File: src/rtl/player_shooter.sv
// Player-side projectile launcher: synchronised keys drive a 16-sector aim angle and a
// one-cycle shot pulse, gated by per-type cooldown and a kill-recharged ultimate.
module player_shooter #(
    parameter int unsigned COOLDOWN_T1      = 12500000,
    parameter int unsigned COOLDOWN_T2      = 25000000,
    parameter int unsigned COOLDOWN_T3      = 50000000,
    parameter int unsigned ULT_MAX          = 2,
    parameter int unsigned KILLS_PER_CHARGE = 3
) (
    input  logic        clk,
    input  logic        reset,
    input  logic        btn_left,
    input  logic        btn_right,
    input  logic        btn_fire,
    input  logic [1:0]  shootingtype,
    input  logic        over,
    input  logic [15:0] kill_count,
    output logic [3:0]  hit_angle,
    output logic        outgoing_projectiles,
    output logic [1:0]  shot_type,
    output logic [1:0]  ult_charges,
    output logic        ready
);
    localparam logic [1:0] IDLE     = 2'd0;
    localparam logic [1:0] FIRE     = 2'd1;
    localparam logic [1:0] COOLDOWN = 2'd2;
    localparam int CW = $clog2(KILLS_PER_CHARGE + 1);

    logic [2:0] btn_raw;
    logic [2:0] edge_det;
    logic       edge_left, edge_right, edge_fire;

    assign btn_raw    = {btn_fire, btn_right, btn_left};
    assign edge_left  = edge_det[0];
    assign edge_right = edge_det[1];
    assign edge_fire  = edge_det[2];

    // Flops preload to 1 in reset so a key held through reset never produces an edge.
    genvar gi;
    generate
        for (gi = 0; gi < 3; gi++) begin : g_sync
            logic s1_reg, s2_reg, hist_reg;
            always_ff @(posedge clk) begin
                if (!reset) begin
                    s1_reg   <= 1'b1;
                    s2_reg   <= 1'b1;
                    hist_reg <= 1'b1;
                end else begin
                    s1_reg   <= btn_raw[gi];
                    s2_reg   <= s1_reg;
                    hist_reg <= s2_reg;
                end
            end
            assign edge_det[gi] = s2_reg & ~hist_reg;
        end
    endgenerate

    logic [1:0]    state_reg, state_next;
    logic [31:0]   cnt_reg, cnt_next;
    logic [3:0]    angle_reg, angle_next;
    logic [1:0]    type_reg, type_next;
    logic [1:0]    ult_reg, ult_next;
    logic [CW-1:0] credit_reg, credit_next;
    logic [15:0]   kill_prev_reg;
    logic          ready_reg;

    logic          fire_ok, rot_en, kill_up, restore, consume;
    logic [CW:0]   credit_sum;

    assign fire_ok = edge_fire & ~over & (shootingtype != 2'd0)
                   & ((shootingtype != 2'd3) | (ult_reg != 2'd0));
    assign rot_en  = ~over & (state_reg != FIRE);

    always_comb begin
        state_next = state_reg;
        cnt_next   = cnt_reg;
        type_next  = type_reg;
        case (state_reg)
            IDLE: begin
                if (fire_ok) begin
                    state_next = FIRE;
                    type_next  = shootingtype;
                end
            end
            FIRE: begin
                state_next = COOLDOWN;
                case (type_reg)
                    2'd1:    cnt_next = 32'(COOLDOWN_T1 - 1);
                    2'd2:    cnt_next = 32'(COOLDOWN_T2 - 1);
                    default: cnt_next = 32'(COOLDOWN_T3 - 1);
                endcase
            end
            COOLDOWN: begin
                if (cnt_reg == 32'd0) state_next = IDLE;
                else                  cnt_next   = cnt_reg - 32'd1;
            end
            default: state_next = IDLE;
        endcase
    end

    always_comb begin
        angle_next = angle_reg;
        if (rot_en) begin
            if (edge_left && !edge_right)      angle_next = angle_reg - 4'd1;
            else if (edge_right && !edge_left) angle_next = angle_reg + 4'd1;
        end
    end

    // Kill credit counts increases only; a drop (enemy block reset) just resyncs kill_prev.
    always_comb begin
        kill_up     = kill_count > kill_prev_reg;
        credit_sum  = {1'b0, credit_reg} + (CW+1)'(kill_up);
        restore     = credit_sum == (CW+1)'(KILLS_PER_CHARGE);
        credit_next = restore ? '0 : credit_sum[CW-1:0];
        consume     = (state_reg == FIRE) && (type_reg == 2'd3);
        ult_next    = ult_reg;
        if (consume && !restore)
            ult_next = ult_reg - 2'd1;
        else if (restore && !consume && (ult_reg < 2'(ULT_MAX)))
            ult_next = ult_reg + 2'd1;
    end

    always_ff @(posedge clk) begin
        if (!reset) begin
            state_reg     <= IDLE;
            cnt_reg       <= 32'd0;
            angle_reg     <= 4'd0;
            type_reg      <= 2'd0;
            ult_reg       <= 2'(ULT_MAX);
            credit_reg    <= '0;
            kill_prev_reg <= kill_count;
            ready_reg     <= ~over;
        end else begin
            state_reg     <= state_next;
            cnt_reg       <= cnt_next;
            angle_reg     <= angle_next;
            type_reg      <= type_next;
            ult_reg       <= ult_next;
            credit_reg    <= credit_next;
            kill_prev_reg <= kill_count;
            ready_reg     <= (state_next == IDLE) & ~over;
        end
    end

    assign hit_angle            = angle_reg;
    assign outgoing_projectiles = (state_reg == FIRE);
    assign shot_type            = type_reg;
    assign ult_charges          = ult_reg;
    assign ready                = ready_reg;
endmodule

File: config.mk
export PLATFORM = asap7
export DESIGN_NAME = player_shooter
export DESIGN_NICKNAME = d
export VERILOG_FILES = /design/src/rtl/player_shooter.sv
export SDC_FILE = /design/constraint.sdc
export NUM_CORES = 1
export LEC_CHECK = 0
export BUFFER_PORTS_ARGS = -buffer_cell BUFx2_ASAP7_75t_R
export CAP_MARGIN = 10
export CORE_ASPECT_RATIO = 0.9
export CORE_MARGIN = 2.5
export CORE_UTILIZATION = 45
export CORNER = TC
export DETAILED_ROUTE_END_ITERATION = 12
export PLACE_DENSITY = 0.61
export SLEW_MARGIN = 25
export SYNTH_ARGS = -nofsm -noshare
export SYNTH_HDL_FRONTEND = slang
export SYNTH_SLANG_ARGS = --single-unit
File: constraint.sdc
# times in ps, capacitances in fF
create_clock -name clk -period 450 [get_ports clk]
set_clock_uncertainty 10 [all_clocks]
set_input_delay 22.5 -clock clk [delete_from_list [all_inputs] [get_ports clk]]
set_output_delay 22.5 -clock clk [all_outputs]
set_load 2 [all_outputs]
==> results of run 1 <==
==> logic make-up after synthesis <==
kind of cell             count (synthesis)  synth area share [%]
AO/OA/AOI/OAI                           96                  20.6
adder cells (fa/ha/maj)                  7                  1.94
AND/OR/NAND/NOR                        126                  24.1
XOR/XNOR                                24                  7.56
flip-flops                              70                  39.9
buffers and inverters                   60                  5.82
==> per-layer routing <==
metal | up-vias | share of wire (%)
M1 | 1538 | -
M2 | 2004 | 38
M3 | 151 | 49
M4 | 30 | 8.9
M5 | 0 | 3.5
M6 | 0 | 0
M7 | - | 0
==> through the flow <==
stage | setup slack [ps] | instances | utilization (%) | hold WS [ps]
after detailed placement | 39.1 | 485 | 51.1 | 21.1
after global placement | 45.1 | 485 | 51.1 | 20.8
after global routing | 19.8 | 560 | 56.5 | 0.0627
final | 31.8 | 560 | 56.5 | 3.51
after floorplan | 46.5 | 383 | - | 1.89
after CTS | 35.7 | 558 | 56.3 | 0.242
==> synthesized netlist by cell type (2+ instances only) <==
cell       n
MAJx2      6
NOR2x1    10
OA21x2    21
AO21x1    34
OA211x2   11
AND5x2     2
AND3x1    28
NAND3x1    4
AO221x1    4
AND4x1    15
OR2x2      7
NAND2x1   21
AND2x2    19
BUFx3      2
XOR2x2    15
XNOR2x2    8
OR3x1      8
DFFHQNx1  70
OR4x1      2
OAI21x1    4
AND5x1     6
AO32x1     6
BUFx2      9
INVx1     49
AO22x1     2
AOI21x1    8
==> what timing repair did <==
item / 4_1_cts / 5_1_grt
setup buffers: 0 / 0
hold buffers: 59 / 2
hold endpoints to repair: 23 / 2
==> final timing paths <==
check	start	end	slack, ps
worst min register to register	g_sync[1].s1_reg	g_sync[1].s2_reg	33
worst max register to register	cnt_reg[25]	cnt_reg[25]	32
worst max-delay path	cnt_reg[25]	cnt_reg[25]	32
worst min-delay path	over	ready	4
==> power breakdown <==
part | switching (W) | total [W] | internal, W
Combinational | 0.0000308 | 0.0000687 | 0.0000379
Clock | 0.0000612 | 0.000114 | 0.0000526
Sequential | 0.00000423 | 0.000192 | 0.000188
Total | 0.0000962 | 0.000374 | 0.000278
==> placed cells by master (no fill, tap or decap), drive strengths merged, types with 8 or more instances in the layout <==
cell / instances
AOI21: 8
INV: 50
AND5: 8
XNOR2: 9
BUF: 115
NAND2: 21
AO21: 34
OR3: 8
AND4: 16
OA211: 11
DFFHQN: 70
AND2: 19
AND3: 30
XOR2: 15
NOR2: 10
OA21: 21
==> area by class of cell <==
type / instances / area [um2] / share of cell area [%]
clock buffers: 13 / 1.34 / 2.19
inverters: 49 / 2.14 / 3.49
repair buffers: 102 / 7.55 / 12.3
multi-input cells: 253 / 27.7 / 45.2
flip-flops and latches: 70 / 20.4 / 33.3
clock inverters: 1 / 0.0729 / 0.119
well taps: 72 / 2.10 / 3.42
==> worst max-delay path, delay by kind of cell (launching register included) <==
kind / cells / cell delay, ps
DFF: 1 / 69
and+or+nand+nor: 5 / 240
AOI/OAI and AO/OA: 3 / 93
==> results.sh, run 1 <==
export IMPL_synthesis_area_um2=51.1
export IMPL_critical_path_slowest_cell="DFFHQNx1"
export IMPL_ys_flop_type="DFFHQNx1"
export IMPL_cp_cell_sequence="AND5x1, AND4x1, AND5x1, AOI21x1, OR2x2, AND3x1, OA211x2, AO21x1"
export IMPL_grt_max_degree=42
export IMPL_post_drt_wl_per_cell_um=1.77
export IMPL_die_w_um=16.2
export IMPL_grt_pass1_vias=3604
export IMPL_finalSetupTns_ps=0
export IMPL_slew_headroom_pct=64.7
export IMPL_cts_buffers_inserted=9
export IMPL_ios=34
export IMPL_die_h_um=15.1
export IMPL_hp_class="in -> reg"
export IMPL_start_util_pct=47.1
export IMPL_r2r_cells=8
export IMPL_wl_m4_um=88
export IMPL_synth_seq_cells=70
export IMPL_grt_use_m3_pct=10.2
export IMPL_synth_seq_area_share_pct=39.9
export IMPL_cts_resized=0
export IMPL_post_route_period_util_pct=92.9
export IMPL_max_cap_violations=0
export IMPL_arrival_ps=471
export IMPL_fmax_ghz=2.39
export IMPL_layout_nets=510
export IMPL_synth_cells=383
export IMPL_rsz0062_at_grt="false"
export IMPL_syn_to_final_growth_pct=20.0
export IMPL_synth_top_area_cell="DFFHQNx1"
export IMPL_syn_area_per_cell_um2=0.134
export IMPL_synthTopCellsByArea="DFFHQNx1 (40%), AO21x1 (5.8%), AND3x1 (4.8%)"
export IMPL_hpwl_um=688
export IMPL_gr_usage_all_layers_pct=5.06
export IMPL_drt_initial_drc_count=88
export IMPL_first_pass_iters=3
export IMPL_vias_per_cell=6.65
export IMPL_cp_end_kind="flip-flop"
export IMPL_root_buffer="BUFx4"
export IMPL_crit_required_ps=502
export IMPL_crit_fanout=22
export IMPL_status="finished, final reports clean"
export IMPL_yosysWarnings=1
export IMPL_place_gp_congestion=0.550
export IMPL_core_area_um2=109
export IMPL_clkTransAtPathRegs_ps=22
export IMPL_wl_m2_um=380
export IMPL_cpPeakStageDelay_ps=69
export IMPL_vias=3723
export IMPL_async_flop_share_pct=0
export IMPL_route_detailed_drc=0
export IMPL_ctsHtreeMaxLevel=3
export IMPL_dpl_instance_area_um2=55.5
export IMPL_hold_viol=0
export IMPL_min_period_ps=418
export IMPL_clockBufferDepth=2
export IMPL_worst_pin_slew_ps=113
export IMPL_grt_pass1_wl_um=1620
export IMPL_max_vdd_ir_drop_mv=3.28
export IMPL_final_setup_viol_count=0
export IMPL_cellPowerDensity_nw_per_um2=6100
export IMPL_route_m3_wl_um=486
export IMPL_grt_ovfl_total=0
export IMPL_fin_area_um2=61.4
export IMPL_dieArea_um2=245
export IMPL_largest_reg_flops=32
export IMPL_port_buffers=33
export IMPL_final_max_slew_violation_count=0
export IMPL_wirelength_um=991
export IMPL_critPathLaunchType="flip-flop"
export IMPL_p_total_w=0.000374
export IMPL_cts_tree="built"
export IMPL_grt_use_m2_pct=10.3
export IMPL_hold_path_depth=5
export IMPL_antenna_cells=0
export IMPL_cts_num_sinks=70
export IMPL_ant_nets=0
export IMPL_critPathKind="reg -> reg"
export IMPL_syn_nets=408
export IMPL_netlist_cell_type_count=38
export IMPL_drive_gt1_share_pct=43.4
export IMPL_fillers=588
export IMPL_grt_use_m4_pct=2.47
export IMPL_cpMostUsedCell="AND5x1"
export IMPL_synth_top_area_share_pct=39.9
export IMPL_clk_latency_ps=64
export IMPL_leakage_nw=57.8
export IMPL_rows=36
export IMPL_busiest_layer="M2"
(Power assumes the default switching activity.)
==> run 2: changes to the inputs <==
==> constraint.sdc (replaced) <==
# times in ps, capacitances in fF
create_clock -name clk -period 540 [get_ports clk]
set_clock_uncertainty 10 [all_clocks]
set_input_delay 27 -clock clk [delete_from_list [all_inputs] [get_ports clk]]
set_output_delay 27 -clock clk [all_outputs]
set_load 2 [all_outputs]
==> run 2 against run 1 <==
Via count is 3.4% lower. Sequential power is 17% lower. Sequential share of layout area is 0.087 points higher. Utilization is 0.15 points lower. Clock-buffer cell count stayed put. Maximum frequency is 3.4% lower. Power is 9.1% lower. Wire length is 3.5% lower. Cell count is 1.4% lower. Clock power is 9.6% higher. Critical endpoint unchanged. Largest cell class unchanged.
==> results.sh, run 2 (synthesis gave the netlist of run 1 again) <==
export IMPL_status="finished, final reports clean"
export IMPL_wirelength_um=956
export IMPL_max_vdd_ir_drop_mv=3.65
export IMPL_slew_headroom_pct=59.2
export IMPL_cellPowerDensity_nw_per_um2=5560
export IMPL_drive_gt1_share_pct=42.5
export IMPL_rows=36
export IMPL_ctsHtreeMaxLevel=3
export IMPL_fmax_ghz=2.31
export IMPL_ios=34
export IMPL_hold_buffers=58
export IMPL_syn_to_final_growth_pct=19.7
export IMPL_multi_input_area_um2=27.7
export IMPL_route_detailed_drc=0
export IMPL_worst_pin_slew_ps=131
export IMPL_root_buffer="BUFx4"
export IMPL_grt_pass1_vias=3373
export IMPL_cts_buffers_inserted=9
export IMPL_place_gp_congestion=0.554
export IMPL_cp_cell_sequence="AND5x2, AND4x1, AND5x1, AOI21x1, OR2x2, AND3x1, OA211x2, AO21x1"
export IMPL_layout_nets=500
export IMPL_cp_end_kind="flip-flop"
export IMPL_regToRegSetupSlack_ps=107
export IMPL_hpwl_um=661
export IMPL_critical_path_slowest_cell="DFFHQNx1"
export IMPL_regArea_um2=20.4
export IMPL_top_layer_used="M5"
export IMPL_arrival_ps=483
export IMPL_core_area_um2=109
export IMPL_cts_setup_buffers=0
export IMPL_ant_nets=0
export IMPL_wl_m4_um=62
export IMPL_cts_tree="built"
export IMPL_final_setup_viol_count=0
export IMPL_post_route_period_util_pct=80.2
export IMPL_start_util_pct=47.1
export IMPL_grt_pass1_wl_um=1570
export IMPL_p_total_w=0.000340
export IMPL_critPathLaunchType="flip-flop"
export IMPL_die_h_um=15.1
export IMPL_gr_usage_all_layers_pct=4.86
export IMPL_mostFrequentLayoutCell="BUFx2"
export IMPL_dpl_instance_area_um2=54.9
export IMPL_port_buffers=33
export IMPL_hp_class="in -> reg"
export IMPL_path_buf_inv=0
export IMPL_cpPeakStageDelay_ps=76
export IMPL_grt_ovfl_total=0
export IMPL_antenna_cells=0
export IMPL_wl_m2_um=409
export IMPL_clkTransAtPathRegs_ps=23
export IMPL_fin_area_um2=61.2
export IMPL_route_m3_wl_um=453
export IMPL_clockBufferDepth=2
export IMPL_vias=3595
export IMPL_crit_required_ps=590
export IMPL_cts_resized=0
export IMPL_crit_family="simple AND/OR/NAND/NOR gates"
export IMPL_fillers=566
export IMPL_first_pass_iters=4
export IMPL_min_period_ps=433
export IMPL_max_cap_violations=0
export IMPL_dieArea_um2=245
export IMPL_crit_fanout=22
export IMPL_post_drt_wl_per_cell_um=1.73
export IMPL_drt_initial_drc_count=78
export IMPL_largest_reg_flops=32
export IMPL_cts_num_sinks=70
export IMPL_vias_per_cell=6.51
export IMPL_clk_latency_ps=63
export IMPL_rsz0062_at_grt="false"
export IMPL_critPathKind="reg -> reg"
export IMPL_finalSetupTns_ps=0
export IMPL_grt_max_degree=42
export IMPL_final_cell_mix="BUFx2 (92), DFFHQNx1 (70), INVx1 (49)"
export IMPL_final_max_slew_violation_count=0
export IMPL_die_w_um=16.2
export IMPL_leakage_nw=57.3
export IMPL_hold_viol=0
-- run 2: metrics by stage --
| step | utilization [%] | setup WS (ps) | instances | hold slack (ps) |
|---|---|---|---|---|
| after CTS | 56.3 | 111 | 552 | 4.11 |
| after floorplan | - | 136 | 383 | 6.39 |
| after detailed placement | 50.5 | 115 | 478 | 25.3 |
| final | 56.3 | 107 | 552 | 5.51 |
| after global placement | 50.5 | 120 | 478 | 25.2 |
| after global routing | 56.3 | 94.2 | 552 | 2.80 |
-- run 2: layer usage --
metal / vias to the layer above / GRT usage (%)
M3: 118 / 9.20
M2: 1930 / 10.8
M7: - / 0
M1: 1520 / -
M4: 27 / 2.04
M6: 0 / 0
M5: 0 / 1.66
-- run 2: final timing paths --
check / start / endpoint / cells after the start
worst max-delay path: cnt_reg[0] / cnt_reg[25] / 8
worst min-delay path: shootingtype[1] / shot_type[1] / 3
worst max register to register: cnt_reg[0] / cnt_reg[25] / 8
worst min register to register: g_sync[2].s1_reg / g_sync[2].s2_reg / 1
-- run 2: area by class of cell --
type                            count  share of cell area [%]
Timing Repair Buffer               92                    11.0
Clock inverter                      3                   0.405
Multi-Input combinational cell    253                    45.3
Tap cell                           72                    3.43
Clock buffer                       13                    3.00
Inverter                           49                    3.50
Sequential cell                    70                    33.3
-- run 2: where the power goes --
group	internal [W]	switching [W]	leakage [nW]	total (W)
combinational	0.0000307	0.0000250	39.0	0.0000557
clock	0.0000681	0.0000566	2.75	0.000125
sequential	0.000156	0.00000369	15.5	0.000160
-- run 2: worst reg2reg max path: stages (launching register included) --
cell      delay, ps
DFFHQNx1         76
AND5x2           52
AND4x1           40
AND5x1           48
AOI21x1          26
OR2x2            65
AND3x1           47
OA211x2          44
AO21x1           22
==> run 3: changes to the inputs <==
--- a/config.mk
+++ b/config.mk
@@ -12,7 +12,7 @@
 export CORE_UTILIZATION = 45
 export CORNER = TC
 export DETAILED_ROUTE_END_ITERATION = 12
-export PLACE_DENSITY = 0.61
+export PLACE_DENSITY = 0.63
 export SLEW_MARGIN = 25
 export SYNTH_ARGS = -nofsm -noshare
 export SYNTH_HDL_FRONTEND = slang
==> constraint.sdc (replaced) <==
# times in ps, capacitances in fF
create_clock -name clk -period 380 [get_ports clk]
set_clock_uncertainty 10 [all_clocks]
set_input_delay 19 -clock clk [delete_from_list [all_inputs] [get_ports clk]]
set_output_delay 19 -clock clk [all_outputs]
set_load 2 [all_outputs]
==> run 3 against run 2 <==
Power grew 32%. Wire length grew 9.6%. Die area is the same. Clock-buffer cell count is the same. Sequential power grew 42%. Critical path depth grew 1. Global-route usage grew 0.50 points. Cell area grew 5.3%. Largest cell class unchanged.
==> results.sh, run 3 (synthesis gave the netlist of run 1 again) <==
export IMPL_syn_to_final_growth_pct=26.1
export IMPL_slew_headroom_pct=62.4
export IMPL_clk_latency_ps=64
export IMPL_crit_fanout=7
export IMPL_grt_pass1_wl_um=1710
export IMPL_vias=3892
export IMPL_dp_cells=505
export IMPL_ctsHtreeMaxLevel=3
export IMPL_root_buffer="BUFx4"
export IMPL_grt_use_m2_pct=11.5
export IMPL_vias_per_cell=6.52
export IMPL_die_w_um=16.2
export IMPL_wirelength_um=1050
export IMPL_antenna_cells=0
export IMPL_mostFrequentLayoutCell="BUFx2"
export IMPL_largest_reg_flops=32
export IMPL_grt_ovfl_total=0
export IMPL_post_drt_wl_per_cell_um=1.76
export IMPL_rsz0062_at_grt="false"
export IMPL_clkTransAtPathRegs_ps=22
export IMPL_cts_num_sinks=70
export IMPL_fmax_ghz=2.68
export IMPL_arrival_ps=422
export IMPL_die_h_um=15.1
export IMPL_first_pass_iters=4
export IMPL_cpPeakStageDelay_ps=64
export IMPL_grt_max_degree=28
export IMPL_cpMostUsedCell="AND5x1"
export IMPL_final_cell_mix="BUFx2 (114), DFFHQNx1 (70), INVx1 (49)"
export IMPL_finalNonFillerCells=597
export IMPL_clockBufferDepth=2
export IMPL_rows=36
export IMPL_critical_path_slowest_cell="DFFHQNx1"
export IMPL_drive_gt1_share_pct=47.4
export IMPL_cts_tree="built"
export IMPL_place_gp_congestion=0.550
export IMPL_hpwl_um=730
export IMPL_cp_cell_sequence="AND4x1, AND5x1, AND5x1, AOI21x1, OR2x2, BUFx6f, AND3x1, OA211x2, AO21x1"
export IMPL_final_util_pct=59.3
export IMPL_fillers=549
export IMPL_grt_pass1_vias=3593
export IMPL_cts_buffers_inserted=9
export IMPL_worst_pin_slew_ps=120
export IMPL_critPathLaunchType="flip-flop"
export IMPL_ant_nets=0
export IMPL_critPathKind="reg -> reg"
export IMPL_gr_usage_all_layers_pct=5.37
export IMPL_path_buf_inv=1
export IMPL_min_period_ps=373
export IMPL_busiest_layer="M2"
export IMPL_cp_end_kind="flip-flop"
export IMPL_cellPowerDensity_nw_per_um2=6980
export IMPL_post_route_period_util_pct=98.2
export IMPL_final_max_slew_violation_count=0
export IMPL_drt_initial_drc_count=78
export IMPL_hold_viol=0
export IMPL_crit_required_ps=429
export IMPL_core_area_um2=109
export IMPL_port_buffers=33
export IMPL_layout_nets=547
export IMPL_crit_family="simple AND/OR/NAND/NOR gates"
export IMPL_status="finished, final reports clean"
export IMPL_max_vdd_ir_drop_mv=3.28
export IMPL_route_detailed_drc=0
export IMPL_start_util_pct=47.1
export IMPL_cts_setup_buffers=0
export IMPL_hp_class="in -> reg"
export IMPL_dieArea_um2=245
export IMPL_leakage_nw=63.3
export IMPL_grt_use_m3_pct=10.3
export IMPL_max_cap_violations=0
export IMPL_final_setup_viol_count=0
export IMPL_grt_use_m4_pct=2.47
export IMPL_ios=34
[run 3: report_power, final]
part / internal [W] / leakage (nW) / switching (W)
Clock: 0.0000622 / 1.66 / 0.0000723
Combinational: 0.0000499 / 46.1 / 0.0000382
Sequential: 0.000222 / 15.5 / 0.00000486
Total: 0.000334 / 63.3 / 0.000115
[run 3: path summary, 6_finish.rpt]
path / start / to / slack [ps] / cells after the start
worst max-delay path: cnt_reg[11] / cnt_reg[25] / 7 / 9
worst min register to register: g_sync[2].s1_reg / g_sync[2].s2_reg / 35 / 1
worst min-delay path: kill_count[7] / kill_prev_reg[7] / 4 / 4
worst max register to register: cnt_reg[11] / cnt_reg[25] / 7 / 9
[run 3: metal layers]
metal  part of all wire (%)  routed length [um]
M2                       40                 419
M3                       47                 494
M4                      8.8                  92
M5                      4.0                  42
M6                        0                   0
M7                        0                   0
[run 3: area by class of cell]
type / count / area [um2] / share of cell area [%]
inverter: 49 / 2.14 / 3.32
sequential: 70 / 20.4 / 31.7
clock inverter: 1 / 0.0729 / 0.113
multi-input combinational: 253 / 27.7 / 43.0
clock buffer: 13 / 1.34 / 2.08
tap: 72 / 2.10 / 3.26
timing repair buffer: 139 / 10.7 / 16.5
[run 3: stage by stage]
stage / area (um2) / TNS [ps] / setup slack [ps] / hold WS, ps / power, W
after floorplan: 51.2 / -17.4 / -14.4 / -1.61 / 0.000293
after global placement: 57.3 / 0 / 22.0 / 17.4 / 0.000309
after detailed placement: 57.3 / 0 / 16.8 / 18.1 / 0.000310
after CTS: 64.3 / 0 / 5.45 / 0.0130 / 0.000451
after global routing: 64.5 / 0 / 1.03 / 0.270 / 0.000463
final: 64.5 / 0 / 6.77 / 3.90 / 0.000450
[run 3: repair_timing]
action	4_1_cts	5_1_grt
gates resized for setup	0	2
hold buffers	77	1
hold endpoints to repair	24	1
setup endpoints to repair	0	1
[run 3: worst register-to-register path, stage delays in order, from the launching register on]
cell,delay (ps)
DFFHQNx1,64
AND4x1,38
AND5x1,45
AND5x1,48
AOI21x1,16
OR2x2,32
BUFx6f,23
AND3x1,27
OA211x2,44
AO21x1,22
